--- src/rtl/aes_kexp_seq_if.sv ---
// Handshake and round-key bus between the key source and the AES key expander.
// The expander drives busy/done/valid and the registered schedule words.
interface aes_kexp_seq_if #(parameter int Nk = 4);
  localparam int NW = 4 * (Nk + 7);

  logic              start;
  logic [32*Nk-1:0]  key;
  logic              busy;
  logic              done;
  logic              valid;
  logic [31:0]       Word [0:NW-1];

  modport master (output start, key, input busy, done, valid, Word);
  modport slave  (input start, key, output busy, done, valid, Word);
endinterface

--- src/rtl/aes_kexp_seq.sv ---
// Iterative AES key expansion: one schedule word per clock through a single
// four-lookup S-box path; the full round-key array is held in registers.
module aes_kexp_seq #(
  parameter int Nk = 4
) (
  input  logic          clock,
  input  logic          reset,
  aes_kexp_seq_if.slave bus
);
  localparam int Nb = 4;
  localparam int Nr = Nk + 6;
  localparam int NW = Nb * (Nr + 1);
  localparam int IW = $clog2(NW);

  localparam logic [0:255][7:0] SBOX = {
    128'h637c777bf26b6fc53001672bfed7ab76, 128'hca82c97dfa5947f0add4a2af9ca472c0,
    128'hb7fd9326363ff7cc34a5e5f171d83115, 128'h04c723c31896059a071280e2eb27b275,
    128'h09832c1a1b6e5aa0523bd6b329e32f84, 128'h53d100ed20fcb15b6acbbe394a4c58cf,
    128'hd0efaafb434d338545f9027f503c9fa8, 128'h51a3408f929d38f5bcb6da2110fff3d2,
    128'hcd0c13ec5f974417c4a77e3d645d1973, 128'h60814fdc222a908846eeb814de5e0bdb,
    128'he0323a0a4906245cc2d3ac629195e479, 128'he7c8376d8dd54ea96c56f4ea657aae08,
    128'hba78252e1ca6b4c6e8dd741f4bbd8b8a, 128'h703eb5664803f60e613557b986c11d9e,
    128'he1f8981169d98e949b1e87e9ce5528df, 128'h8ca1890dbfe6426841992d0fb054bb16
  };

  typedef enum logic [1:0] {
    IDLE   = 2'd0,
    EXPAND = 2'd1,
    DONE   = 2'd2
  } state_t;

  function automatic logic [31:0] sub_word(input logic [31:0] w);
    return {SBOX[w[31:24]], SBOX[w[23:16]], SBOX[w[15:8]], SBOX[w[7:0]]};
  endfunction

  function automatic logic [31:0] rot_word(input logic [31:0] w);
    return {w[23:0], w[31:24]};
  endfunction

  function automatic logic [7:0] xtime(input logic [7:0] r);
    return {r[6:0], 1'b0} ^ (r[7] ? 8'h1b : 8'h00);
  endfunction

  state_t          state_r;
  logic [IW-1:0]   idx_r;
  logic [2:0]      kcnt_r;     // idx mod Nk, kept as a counter since Nk=6 is not a power of two
  logic [7:0]      rcon_r;
  logic            busy_r;
  logic            done_r;
  logic            valid_r;
  logic [31:0]     word_r [0:NW-1];

  logic [31:0]     prev_s;
  logic [31:0]     t_s;
  logic [31:0]     next_s;

  // Next schedule word from Word[idx-1] and Word[idx-Nk].
  always_comb begin
    prev_s = word_r[idx_r - IW'(1)];
    if (kcnt_r == 3'd0) begin
      t_s = sub_word(rot_word(prev_s)) ^ {rcon_r, 24'h000000};
    end else if ((Nk > 6) && (kcnt_r == 3'd4)) begin
      t_s = sub_word(prev_s);
    end else begin
      t_s = prev_s;
    end
    next_s = word_r[idx_r - IW'(Nk)] ^ t_s;
  end

  // Control FSM and schedule register file.
  always_ff @(posedge clock) begin
    if (!reset) begin
      state_r <= IDLE;
      idx_r   <= '0;
      kcnt_r  <= 3'd0;
      rcon_r  <= 8'h01;
      busy_r  <= 1'b0;
      done_r  <= 1'b0;
      valid_r <= 1'b0;
      for (int i = 0; i < NW; i++) begin
        word_r[i] <= 32'h0;
      end
    end else begin
      case (state_r)
        IDLE, DONE: begin
          done_r <= 1'b0;
          if (bus.start) begin
            for (int j = 0; j < Nk; j++) begin
              word_r[j] <= bus.key[32*Nk-1-32*j -: 32];
            end
            idx_r   <= IW'(Nk);
            kcnt_r  <= 3'd0;
            rcon_r  <= 8'h01;
            busy_r  <= 1'b1;
            valid_r <= 1'b0;
            state_r <= EXPAND;
          end else begin
            state_r <= IDLE;
          end
        end
        EXPAND: begin
          word_r[idx_r] <= next_s;
          if (kcnt_r == 3'd0) begin
            rcon_r <= xtime(rcon_r);
          end
          kcnt_r <= (kcnt_r == 3'(Nk - 1)) ? 3'd0 : kcnt_r + 3'd1;
          // idx parks on the last word rather than wrapping.
          if (idx_r == IW'(NW - 1)) begin
            busy_r  <= 1'b0;
            done_r  <= 1'b1;
            valid_r <= 1'b1;
            state_r <= DONE;
          end else begin
            idx_r   <= idx_r + IW'(1);
            state_r <= EXPAND;
          end
        end
        default: begin
          busy_r  <= 1'b0;
          done_r  <= 1'b0;
          valid_r <= 1'b0;
          state_r <= IDLE;
        end
      endcase
    end
  end

  assign bus.busy  = busy_r;
  assign bus.done  = done_r;
  assign bus.valid = valid_r;

  for (genvar g = 0; g < NW; g++) begin : g_word
    assign bus.Word[g] = word_r[g];
  end

endmodule

--- src/flat_wrapper.sv ---
// flat-port wrapper written by rule: the top's interface ports become plain ports
module aes_kexp_seq_flat 
#(
  parameter int Nk = 4
)
  (clock, reset, bus_start, bus_key, bus_busy, bus_done, bus_valid, bus_Word);
  aes_kexp_seq_if #(.Nk(Nk)) bus_i ();
  input  logic clock;
  input  logic reset;
  input wire logic [$bits(bus_i.start)-1:0] bus_start;
  input wire logic [$bits(bus_i.key)-1:0] bus_key;
  output wire logic [$bits(bus_i.busy)-1:0] bus_busy;
  output wire logic [$bits(bus_i.done)-1:0] bus_done;
  output wire logic [$bits(bus_i.valid)-1:0] bus_valid;
  output wire logic [$bits(bus_i.Word)-1:0] bus_Word;
  assign bus_i.start = bus_start;
  assign bus_i.key = bus_key;
  assign bus_busy = bus_i.busy;
  assign bus_done = bus_i.done;
  assign bus_valid = bus_i.valid;
  assign bus_Word = {>>{bus_i.Word}};
  aes_kexp_seq #(.Nk(Nk)) u_core (.clock(clock), .reset(reset), .bus(bus_i));
endmodule
--- config.mk ---
export PLATFORM = asap7
export DESIGN_NAME = aes_kexp_seq_flat
export DESIGN_NICKNAME = d
export VERILOG_FILES = /design/src/rtl/aes_kexp_seq_if.sv /design/src/rtl/aes_kexp_seq.sv /design/src/flat_wrapper.sv
export SDC_FILE = /design/constraint.sdc
export NUM_CORES = 2
export LEC_CHECK = 0
export BUFFER_PORTS_ARGS = -buffer_cell BUFx2_ASAP7_75t_R
export CAP_MARGIN = 20
export CORE_MARGIN = 1
export CORE_UTILIZATION = 45
export CORNER = WC
export CTS_BUF_LIST = BUFx2_ASAP7_75t_R BUFx4_ASAP7_75t_R BUFx8_ASAP7_75t_R
export CTS_CLUSTER_DIAMETER = 10
export CTS_CLUSTER_SIZE = 12
export DETAILED_ROUTE_END_ITERATION = 16
export GPL_TIMING_DRIVEN = 0
export PLACE_DENSITY = 0.67
export SLEW_MARGIN = 20
export SYNTH_ARGS = -nofsm -noshare
export SYNTH_HDL_FRONTEND = slang
export SYNTH_SLANG_ARGS = --single-unit
export TNS_END_PERCENT = 10
--- constraint.sdc ---
# times in ps, capacitances in fF
create_clock -name clock -period 950 [get_ports clock]
set_input_delay 190 -clock clock [delete_from_list [all_inputs] [get_ports clock]]
set_output_delay 190 -clock clock [all_outputs]
set_load 3 [all_outputs]
--- asap7_excerpts/config.mk ---
# Excerpt of asap7/config.mk
# The design's config.mk overrides what is set with ?=.
export DONT_USE_CELLS          = *x1p*_ASAP7* *xp*_ASAP7*
export DONT_USE_CELLS          += SDF* ICG*
export PLACE_DENSITY ?= 0.60
export MIN_ROUTING_LAYER       ?= M2
export MIN_CLK_ROUTING_LAYER   ?= M4
export MAX_ROUTING_LAYER       ?= M7
--- asap7_excerpts/tech.lef ---
# Excerpt of asap7/lef/asap7_tech_1x_201209.lef
LAYER M2
  TYPE ROUTING ;
  DIRECTION HORIZONTAL ;
  WIDTH 0.018 ;
  PITCH 0.045 0.036 ;
END M2
LAYER M3
  TYPE ROUTING ;
  DIRECTION VERTICAL ;
  PITCH 0.036 ;
  WIDTH 0.018 ;
END M3
LAYER M4
  TYPE ROUTING ;
  DIRECTION HORIZONTAL ;
  PITCH 0.048 ;
  WIDTH 0.024 ;
END M4
LAYER M5
  TYPE ROUTING ;
  DIRECTION VERTICAL ;
  PITCH 0.048 ;
  WIDTH 0.024 ;
END M5
LAYER M6
  TYPE ROUTING ;
  DIRECTION HORIZONTAL ;
  PITCH 0.064 ;
  WIDTH 0.032 ;
END M6
LAYER M7
  TYPE ROUTING ;
  DIRECTION VERTICAL ;
  PITCH 0.064 ;
  WIDTH 0.032 ;
  TYPE ROUTING ;
  DIRECTION VERTICAL ;
END M7
# Excerpt of asap7/lef/asap7sc7p5t_28_R_1x_220121a.lef
SITE asap7sc7p5t
  CLASS CORE ;
  SIZE 0.054 BY 0.270 ;
END asap7sc7p5t
--- asap7_excerpts/setRC.tcl ---
# Excerpt of asap7/setRC.tcl
# Resistance in kohm and capacitance in fF, per um of wire. Final timing uses extracted values instead.
set_layer_rc -layer M2 -resistance 4.62311E-02 -capacitance 1.84542E-01
set_layer_rc -layer M3 -resistance 3.63251E-02 -capacitance 1.53955E-01
set_layer_rc -layer M4 -resistance 2.03083E-02 -capacitance 1.89434E-01
set_layer_rc -layer M5 -resistance 1.93005E-02 -capacitance 1.71593E-01
set_layer_rc -layer M6 -resistance 1.18619E-02 -capacitance 1.76146E-01
set_layer_rc -layer M7 -resistance 1.25311E-02 -capacitance 1.47030E-01
set_wire_rc -signal -resistance 3.23151E-02 -capacitance 1.73323E-01
set_wire_rc -clock -resistance 5.13971E-02 -capacitance 1.44549E-01
--- asap7_excerpts/cells.lib ---
/* An excerpt, not the whole library; the values are those that the flow read. It holds, for a
   selection of cell families, the type with the most total area after synthesis. It also covers
   part of the worst setup path after synthesis. Delay tables are given for some arcs of that path,
   cut to the rows and columns near its slews and loads. Where several tables fit an arc's edges,
   the slowest sets its delay; tables that set no delay on this path are left out. All files have
   the units and conditions of the first. Everything else is left out. */
/* asap7/lib/NLDM/asap7sc7p5t_AO_RVT_SS_nldm_211120.lib.gz */
library (asap7sc7p5t_AO_RVT_SS_nldm_211120) {
  delay_model : table_lookup;
  capacitive_load_unit (1,ff);
  leakage_power_unit : "1pW";
  time_unit : "1ps";
  voltage_unit : "1V";
  nom_temperature : 100;
  nom_voltage : 0.63;
  operating_conditions (PVT_0P63V_100C) {
    process : 1;
    temperature : 100;
    voltage : 0.63;
  }
  lu_table_template (delay_template_7x7_x1) {
    variable_1 : input_net_transition;
    variable_2 : total_output_net_capacitance;
  }
  cell (AO21x1_ASAP7_75t_R) {
    area : 0.08748;
    leakage_power () {
      value : 1595.57;
    }
    pin (Y) {
      direction : output;
      function : "(A1 * A2) + (B)";
      timing () {
        related_pin : "A1";
        timing_sense : positive_unate;
        timing_type : combinational;
        cell_fall (delay_template_7x7_x1) {
          index_1 ("10, 20");
          index_2 ("0.72, 1.44, 2.88");
          values ( \
            "31.0481, 35.7188, 43.6294", \
            "33.9511, 38.566, 46.5066" \
          );
        }
      }
    }
    pin (A1) {
      direction : input;
      capacitance : 0.514506;
    }
    pin (A2) {
      direction : input;
      capacitance : 0.528252;
    }
    pin (B) {
      direction : input;
      capacitance : 0.529141;
    }
  }
}
/* asap7/lib/NLDM/asap7sc7p5t_INVBUF_RVT_SS_nldm_220122.lib.gz */
library (asap7sc7p5t_INVBUF_RVT_SS_nldm_211120) {
  lu_table_template (delay_template_7x7_x1) {
    variable_1 : input_net_transition;
    variable_2 : total_output_net_capacitance;
  }
  cell (BUFx6f_ASAP7_75t_R) {
    area : 0.1458;
    pin (Y) {
      direction : output;
      function : "A";
      timing () {
        related_pin : "A";
        timing_sense : positive_unate;
        timing_type : combinational;
        cell_fall (delay_template_7x7_x1) {
          index_1 ("20, 40, 80");
          index_2 ("5.76, 11.52, 23.04");
          values ( \
            "32.1925, 37.8381, 47.8333", \
            "39.0962, 44.7122, 54.6717", \
            "49.4843, 55.4354, 65.6246" \
          );
        }
      }
    }
    pin (A) {
      direction : input;
      capacitance : 1.11924;
    }
  }
}
/* asap7/lib/NLDM/asap7sc7p5t_OA_RVT_SS_nldm_211120.lib.gz */
library (asap7sc7p5t_OA_RVT_SS_nldm_211120) {
  lu_table_template (delay_template_7x7_x1) {
    variable_1 : input_net_transition;
    variable_2 : total_output_net_capacitance;
  }
  cell (OA211x2_ASAP7_75t_R) {
    area : 0.11664;
    leakage_power () {
      value : 2244.72;
    }
    pin (Y) {
      direction : output;
      function : "(A1 * B * C) + (A2 * B * C)";
    }
    pin (A1) {
      direction : input;
      capacitance : 0.452518;
    }
    pin (A2) {
      direction : input;
      capacitance : 0.481403;
    }
    pin (B) {
      direction : input;
      capacitance : 0.364942;
    }
    pin (C) {
      direction : input;
      capacitance : 0.375156;
    }
  }
  cell (OA33x2_ASAP7_75t_R) {
    area : 0.1458;
    pin (Y) {
      direction : output;
      function : "(A1 * B1) + (A1 * B2) + (A1 * B3) + (A2 * B1) + (A2 * B2) + (A2 * B3) + (A3 * B1) + (A3 * B2) + (A3 * B3)";
      timing () {
        related_pin : "B3";
        timing_sense : positive_unate;
        timing_type : combinational;
        when : "(A1 * !A2 * !A3 * !B1 * !B2)";
        cell_fall (delay_template_7x7_x1) {
          index_1 ("10, 20");
          index_2 ("1.44, 2.88");
          values ( \
            "57.4856, 64.6265", \
            "59.5156, 66.6483" \
          );
        }
      }
    }
    pin (A1) {
      direction : input;
      capacitance : 0.47547;
    }
    pin (A2) {
      direction : input;
      capacitance : 0.447283;
    }
    pin (A3) {
      direction : input;
      capacitance : 0.509;
    }
    pin (B1) {
      direction : input;
      capacitance : 0.507334;
    }
    pin (B2) {
      direction : input;
      capacitance : 0.487607;
    }
    pin (B3) {
      direction : input;
      capacitance : 0.543279;
    }
  }
}
/* asap7/lib/NLDM/asap7sc7p5t_SEQ_RVT_SS_nldm_220123.lib */
library (asap7sc7p5t_SEQ_RVT_SS_nldm_220123) {
  lu_table_template (delay_template_7x7) {
    variable_1 : input_net_transition;
    variable_2 : total_output_net_capacitance;
  }
  cell (DFFHQNx1_ASAP7_75t_R) {
    area : 0.2916;
    leakage_power () {
      value : 3148.24;
    }
    pin (QN) {
      direction : output;
      function : "IQN";
      timing () {
        related_pin : "CLK";
        timing_sense : non_unate;
        timing_type : rising_edge;
        cell_fall (delay_template_7x7) {
          index_1 ("5, 10");
          index_2 ("0.72, 1.44, 2.88");
          values ( \
            "68.9433, 77.2515, 90.3294", \
            "70.7562, 79.0601, 92.1511" \
          );
        }
      }
    }
    pin (CLK) {
      direction : input;
      capacitance : 0.446638;
    }
    pin (D) {
      direction : input;
      capacitance : 0.524726;
    }
    ff (IQN,IQNN) {
      clocked_on : "CLK";
      next_state : "!D";
    }
  }
}
/* asap7/lib/NLDM/asap7sc7p5t_SIMPLE_RVT_SS_nldm_211120.lib.gz */
library (asap7sc7p5t_SIMPLE_RVT_SS_nldm_211120) {
  lu_table_template (delay_template_7x7_x1) {
    variable_1 : input_net_transition;
    variable_2 : total_output_net_capacitance;
  }
  cell (AND2x2_ASAP7_75t_R) {
    area : 0.08748;
    pin (Y) {
      direction : output;
      function : "(A * B)";
      timing () {
        related_pin : "A";
        timing_sense : positive_unate;
        timing_type : combinational;
        cell_fall (delay_template_7x7_x1) {
          index_1 ("10, 20, 40");
          index_2 ("2.88, 5.76");
          values ( \
            "36.1011, 44.1189", \
            "39.6551, 47.6741", \
            "47.0452, 55.0957" \
          );
        }
      }
    }
    pin (A) {
      direction : input;
      capacitance : 0.447496;
    }
    pin (B) {
      direction : input;
      capacitance : 0.490388;
    }
  }
  cell (OR3x1_ASAP7_75t_R) {
    area : 0.08748;
    pin (Y) {
      direction : output;
      function : "(A) + (B) + (C)";
      timing () {
        related_pin : "B";
        timing_sense : positive_unate;
        timing_type : combinational;
        cell_fall (delay_template_7x7_x1) {
          index_1 ("10, 20, 40, 80");
          index_2 ("0.72, 1.44");
          values ( \
            "43.5176, 49.032", \
            "45.6194, 51.1394", \
            "49.9718, 55.5064", \
            "57.4705, 63.2275" \
          );
        }
      }
    }
    pin (A) {
      direction : input;
      capacitance : 0.549179;
    }
    pin (B) {
      direction : input;
      capacitance : 0.510903;
    }
    pin (C) {
      direction : input;
      capacitance : 0.511424;
    }
  }
  cell (XOR2x2_ASAP7_75t_R) {
    area : 0.16038;
    pin (Y) {
      direction : output;
      function : "(A * !B) + (!A * B)";
      timing () {
        related_pin : "B";
        timing_sense : negative_unate;
        timing_type : combinational;
        when : "A";
        cell_rise (delay_template_7x7_x1) {
          index_1 ("10, 20");
          index_2 ("2.88, 5.76");
          values ( \
            "55.7399, 66.0487", \
            "59.2748, 69.5745" \
          );
        }
      }
    }
    pin (A) {
      direction : input;
      capacitance : 0.847255;
    }
    pin (B) {
      direction : input;
      capacitance : 0.901156;
    }
  }
}
# ---- Cells and area after synthesis, for the excerpt's cell types
# lib_cell n area_um2
set synth_cells_by_type {}
lappend synth_cells_by_type {DFFHQNx1 2070 603.612}
lappend synth_cells_by_type {OA211x2 1927 224.765}
lappend synth_cells_by_type {AO21x1 1876 164.112}
lappend synth_cells_by_type {AND2x2 1164 101.827}
lappend synth_cells_by_type {OR3x1 688 60.186}
lappend synth_cells_by_type {OA33x2 52 7.582}
lappend synth_cells_by_type {XOR2x2 15 2.406}
lappend synth_cells_by_type {BUFx6f 13 1.895}
lappend synth_cells_by_type {{other types (41)} 10701 991.877}
lappend synth_cells_by_type {total 18506 2158.263}

# ---- Worst setup path after synthesis, arc by arc
# No wires, ideal clock.
dict set report synth_launch {
  kind {register to register}
  launch_clk_at_ps 0.0
}
# lib_cell arc edges input_transition_ps load_cap_fF arc_delay_ps
set synth_arcs {}
lappend synth_arcs {DFFHQNx1 CLK->QN rise->fall 0.0 1.12 71.7}
lappend synth_arcs {BUFx6f A->Y fall->fall 35.8 7.49 39.4}
lappend synth_arcs {BUFx12f A->Y fall->fall 20.3 11.00 32.3}
lappend synth_arcs {BUFx12f A->Y fall->fall 17.5 7.54 29.2}
lappend synth_arcs {BUFx3 A->Y fall->fall 14.4 7.42 39.9}
lappend synth_arcs {BUFx2 A->Y fall->fall 31.7 4.64 46.5}
lappend synth_arcs {OA211x2 A2->Y fall->fall 30.3 0.51 51.5}
lappend synth_arcs {OR3x1 B->Y fall->fall 19.7 0.49 43.8}
lappend synth_arcs {AO33x2 B1->Y fall->fall 16.7 0.87 58.1}
lappend synth_arcs {OAI21x1 A2->Y fall->rise 21.8 2.70 32.1}
lappend synth_arcs {OAI21x1 B->Y rise->fall 50.6 3.88 40.5}
lappend synth_arcs {BUFx3 A->Y fall->fall 49.9 6.23 49.7}
lappend synth_arcs {AND2x2 A->Y fall->fall 28.7 4.45 47.3}
lappend synth_arcs {BUFx3 A->Y fall->fall 29.9 5.41 41.9}
lappend synth_arcs {OR3x1 B->Y fall->fall 25.5 0.51 45.2}
lappend synth_arcs {AO21x1 A1->Y fall->fall 16.9 0.54 31.9}
lappend synth_arcs {OA33x2 B3->Y fall->fall 13.9 0.48 53.5}
lappend synth_arcs {OA211x2 A2->Y fall->fall 21.7 0.94 50.8}
lappend synth_arcs {AO31x2 A3->Y fall->fall 21.9 0.89 32.5}
lappend synth_arcs {XOR2x2 B->Y fall->rise 11.9 5.29 65.0}
lappend synth_arcs {BUFx2 A->Y rise->rise 46.0 5.08 51.0}
lappend synth_arcs {OA21x2 A1->Y rise->rise 42.1 0.52 38.6}
dict set report synth_capture {
  arrival_ps 992.5
  required_ps 921.6
  setup_slack_ps -70.9
}

==> results_tabular.tex <==
\begin{tabular}{lr}
\hline
Metric & Value \\
\hline
\multicolumn{2}{l}{\textbf{Finish}} \\
\quad Net count reported at finish & 20724 \\
\quad Final instance area & 2442 sq um \\
\quad Final antenna diode count & 0 \\
\quad Area growth from synthesis to layout & 13.16\% \\
\quad Fraction of layout instances using a drive strength above 1 & between 40\% and 50\% \\
\quad Share of the core filled with cells & 51.04\% \\
\quad Number of filler cells placed in the layout & 25699 \\
\quad Reg area & 603.6 sq um \\
\quad Total area of multi-input combinational cells & 1316 sq um \\
\multicolumn{2}{l}{\textbf{GRT}} \\
\quad Largest net degree at the start of global routing & 16 \\
\quad Global-route wire length before repair & 224500 um \\
\quad Overall overflow remaining after global route & 0 \\
\quad GRT Util Overall & 42.12\% \\
\quad Via count of the first global-routing pass & 203709 \\
\multicolumn{2}{l}{\textbf{Place}} \\
\quad Standard cell area after detailed placement & approximately 2300 sq um \\
\quad HPWL Detailed & 142300 um \\
\quad Routability congestion estimate from global placement & 1.018 \\
\quad Pre-CTS WS & -921.4 ps \\
\quad I/O Buffers & $\sim$1500 \\
\multicolumn{2}{l}{\textbf{Pwr}} \\
\quad Worst vdd ir & around 0.0028 V \\
\quad Seq pwr share & 23.7\% \\
\quad Part of the power in the clock network & 15.7\% \\
\quad Total leakage power & roughly 37000 nW \\
\quad Pwr per Cell Area & 3602 nW/um\^{}2 \\
\quad Switching pwr & 4.371 mW \\
\quad Proportion of total power due to net switching & 49.69\% \\
\quad Internal power component & 4.388 mW \\
\quad Logic pwr share & slightly above 60\% \\
\multicolumn{2}{l}{\textbf{Critical path}} \\
\quad Kind of end point of the critical path & register \\
\quad Arrival time of the worst setup path & 1631 ps \\
\quad CP startpoint kind & register \\
\quad Worst EP required & 1150 ps \\
\quad Maximum fanout encountered on the critical timing path & 10 \\
\quad Crit path kind & register to register \\
\multicolumn{2}{l}{\textbf{Synth}} \\
\quad Number of distinct library cells after synthesis & 49 \\
\quad Yosys top cell by area & DFFHQNx1\_ASAP7\_75t\_R \\
\quad Top cell type's share of synthesized area & 27.97\% \\
\quad Biggest area contributors in the synthesized netlist & DFFHQNx1\_ASAP7\_75t\_R 28\%, OA211x2\_ASAP7\_75t\_R 10\%, AO21x1\_ASAP7\_75t\_R 7.6\% \\
\quad Register area share after synthesis & 27.97\% \\
\quad Mean Syn Cell Area & approximately 0.12 sq um \\
\quad Post-synthesis instance area & 2158 sq um \\
\quad Yosys synthesis warning count & 1 \\
\quad Synthesized netlist net count & 18637 \\
\quad Seq cells post-synth & approximately 2100 \\
\quad Number of instances in the synthesized netlist & 18506 \\
\multicolumn{2}{l}{\textbf{Floorplan}} \\
\quad Height of the die & a little over 70 um \\
\quad Starting density of the core & 45.10\% \\
\quad Die Outline Area & 5077 sq um \\
\quad Site Rows & 256 \\
\quad Core footprint & 4785 sq um \\
\quad Horizontal die dimension & about 71 um \\
\quad Count of boundary I/O pins & 1542 \\
\multicolumn{2}{l}{\textbf{Outcome}} \\
\quad Outcome & complete, but fails checks \\
\quad Violated checks & max-slew violations, negative setup slack \\
\multicolumn{2}{l}{\textbf{CTS}} \\
\quad Clock root cell & BUFx8\_ASAP7\_75t\_R \\
\quad Maximum buffer depth of the clock tree & 4 \\
\quad Clock latency at the later pin of the worst-skew pair & 238 ps \\
\quad TritonCTS clock tree & built \\
\quad H-tree lvl count & 4 \\
\quad Sinks on the clock net & 2070 \\
\quad Worst-path clk slew & 29 ps \\
\quad Number of buffers created by CTS & 198 \\
\multicolumn{2}{l}{\textbf{Timing}} \\
\quad Number of setup violations in the final report & 2059 \\
\quad Slew Viols, Final & 10 \\
\quad Share of the clock period used by the worst path & 150.6\% \\
\quad Transition time at the pin with the least slew margin & 328.3 ps \\
\quad Final hold violation count & 0 \\
\quad Achievable frequency & 698.9 MHz \\
\quad Remaining max-slew budget at the tightest pin & -2.583\% \\
\quad Final Skew & between 30 and 40 ps \\
\quad Fin crit period & 1431 ps \\
\quad RSZ-0062 raised after global routing & true \\
\quad PnR worst setup slack & -480.7 ps \\
\multicolumn{2}{l}{\textbf{Routing}} \\
\quad Via density per instance & 13.92 \\
\quad Via count & 297700 \\
\quad Average wire per cell in the routed design & roughly 9.0 um \\
\quad Final wirelength & 193100 um \\
\quad Final routed DRC violation total & 0 \\
\quad Number of iterations in the first detailed-routing pass & 14 \\
\quad Drt first-iter violations & between 15000 and 20000 \\
\quad Antenna violation net count after detailed routing & 0 \\
\multicolumn{2}{l}{\textbf{Flow run}} \\
\quad Total of max-cap violations & 0 \\
\multicolumn{2}{l}{\textbf{Worst hold path}} \\
\quad Hold Path Class & input pin to register \\
\hline
\end{tabular}
## sequential cells by signal, summed over array words and instances, names as in the netlist
| register | count |
|---|---|
| u_core.word_r | 2048 |
| u_core.rcon_r | 8 |
| u_core.idx_r | 6 |
| u_core.kcnt_r | 3 |
| u_core.state_r | 2 |
| u_core.bus.busy | 1 |
| u_core.bus.done | 1 |
| u_core.bus.valid | 1 |
## area by class of cell
type                    count  share of cell area [%]
plain buffers            2207                   9.624
clock buffers             204                   1.449
clock inverters            20                  0.1092
inverters                1816                   3.259
multi-input cells       12410                   53.87
flip-flops and latches   2070                   24.72
well taps                 770                  0.9194
repair buffers           1890                   6.050
## stage by stage
| step | cells | TNS (ps) | hold slack [ps] | total power [mW] |
|---|---|---|---|---|
| 6_report | 21387 | -818105 | 13.39 | 8.796 |
| 5_1_grt | 21387 | -562915 | 21.12 | 8.430 |
| 4_1_cts | 21352 | -532084 | 18.38 | 8.147 |
| 3_5_place_dp | 20838 | -1588770 | 86.06 | 6.508 |
| 3_3_place_gp | 20816 | -1602600 | 86.77 | 6.510 |
| 2_1_floorplan | 18506 | -31707 | 76.02 | 4.980 |
## worst max-delay path: stages, from the launching register on
cell	delay, ps
DFFHQNx1_ASAP7_75t_R	117
INVx2_ASAP7_75t_R	42
BUFx2_ASAP7_75t_R	80
BUFx2_ASAP7_75t_R	125
BUFx2_ASAP7_75t_R	113
BUFx2_ASAP7_75t_R	150
BUFx3_ASAP7_75t_R	125
BUFx2_ASAP7_75t_R	128
OR3x1_ASAP7_75t_R	74
AO21x2_ASAP7_75t_R	52
OAI22x1_ASAP7_75t_R	37
OA21x2_ASAP7_75t_R	60
XNOR2x2_ASAP7_75t_R	79
BUFx6f_ASAP7_75t_R	49
BUFx6f_ASAP7_75t_R	37
AO22x1_ASAP7_75t_R	39
## cells in the mapped netlist, drive strengths merged
library cell	number
DFFHQN	2070
AO222	113
AO211	47
OA21	658
AOI211	91
AO33	8
OA22	36
NAND2	1552
AO32	196
OA31	36
AOI22	62
AOI21	150
AND4	164
NAND3	27
AO31	105
AO21	1876
AND5	15
AND2	1166
OAI21	173
OR5	14
MAJ	6
AND3	1411
AO221	778
INV	1816
OA33	52
OR4	93
BUF	2210
XNOR2	49
OA221	8
NOR3	15
AOI221	153
OA222	49
XOR2	15
OAI22	49
OR2	91
OR3	688
AO22	80
OA211	1927
NOR2	457
## routing by layer
layer	vias to the layer above	track usage, %	wire, um
M1	70439	-	-
M2	135953	59.94	34650
M3	53166	58.11	59360
M4	24198	43.48	47070
M5	10000	35.35	29080
M6	3944	21.96	15960
M7	-	9.648	6966
## cells by family (layout without fill, tap and decap cells)
kind of cell,count (synthesis),count (layout),share of synthesized area (%)
compound gates,6647,6647,36.67
simple gates,5693,5693,23.46
buf+inv,4026,6137,11.39
flops,2070,2070,27.97
xor+xnor,64,64,0.4769
fa+ha+maj,6,6,0.03648
## placed cells by master, fill, tap and decap left out, types with 40 or more instances in the layout
cell,Yosys,routed
BUFx8_ASAP7_75t_R,0,201
NOR2x1_ASAP7_75t_R,457,451
OAI21x1_ASAP7_75t_R,173,173
OAI22x1_ASAP7_75t_R,49,49
OA33x2_ASAP7_75t_R,52,52
OA21x2_ASAP7_75t_R,658,658
AOI22x1_ASAP7_75t_R,62,62
BUFx6f_ASAP7_75t_R,13,406
DFFHQNx1_ASAP7_75t_R,2070,2070
OR4x1_ASAP7_75t_R,93,90
INVx1_ASAP7_75t_R,1813,1807
BUFx12f_ASAP7_75t_R,2,157
AOI21x1_ASAP7_75t_R,150,150
BUFx3_ASAP7_75t_R,210,413
AOI221x1_ASAP7_75t_R,153,153
AND3x1_ASAP7_75t_R,1411,1389
OR2x2_ASAP7_75t_R,91,89
AND4x1_ASAP7_75t_R,164,159
OA211x2_ASAP7_75t_R,1927,1927
AO22x1_ASAP7_75t_R,75,71
BUFx4f_ASAP7_75t_R,18,217
AO32x1_ASAP7_75t_R,196,194
OA222x2_ASAP7_75t_R,49,49
AO211x2_ASAP7_75t_R,47,47
AO31x2_ASAP7_75t_R,105,105
AO222x2_ASAP7_75t_R,113,113
AO221x1_ASAP7_75t_R,778,775
BUFx10_ASAP7_75t_R,0,65
NAND2x1_ASAP7_75t_R,1549,1512
AO21x1_ASAP7_75t_R,1876,1865
AND2x2_ASAP7_75t_R,1164,1144
AOI211x1_ASAP7_75t_R,91,91
XNOR2x2_ASAP7_75t_R,47,47
BUFx2_ASAP7_75t_R,1967,2824
OR3x1_ASAP7_75t_R,688,658
NAND2x2_ASAP7_75t_R,3,40
## final timing paths
check | startpoint | to | slack [ps] | cells past startpoint
setup / recovery | u_core.idx_r[2]$_SDFFE_PN0P_ | u_core.word_r[43][4]$_SDFFCE_PN0P_ | -481 | 15
hold / removal | bus_key[38] | u_core.word_r[2][6]$_DFFE_PP_ | 13 | 2
setup reg to reg | u_core.idx_r[2]$_SDFFE_PN0P_ | u_core.word_r[43][4]$_SDFFCE_PN0P_ | -481 | 15
hold reg to reg | u_core.word_r[62][30]$_DFFE_PP_ | u_core.word_r[62][30]$_DFFE_PP_ | 90 | 1
## power by group through the flow
stage                     Clock [mW]  Combinational [mW]  Sequential (mW)
after floorplan                    0                2.83             2.15
after global placement             0                4.35             2.16
after detailed placement           0                4.35             2.16
after CTS                       1.27                4.79             2.08
after global routing            1.33                5.01             2.08
final                           1.38                5.33             2.08
## timing repair
action                     in CTS  in global routing
gates resized for setup      2233                282
hold buffers                    0                  0
cloned                         14                  0
pin swaps                     107                 35
setup buffers                 279                 35
setup endpoints to repair    2059               2057
Power figures use the tool's default switching activity.
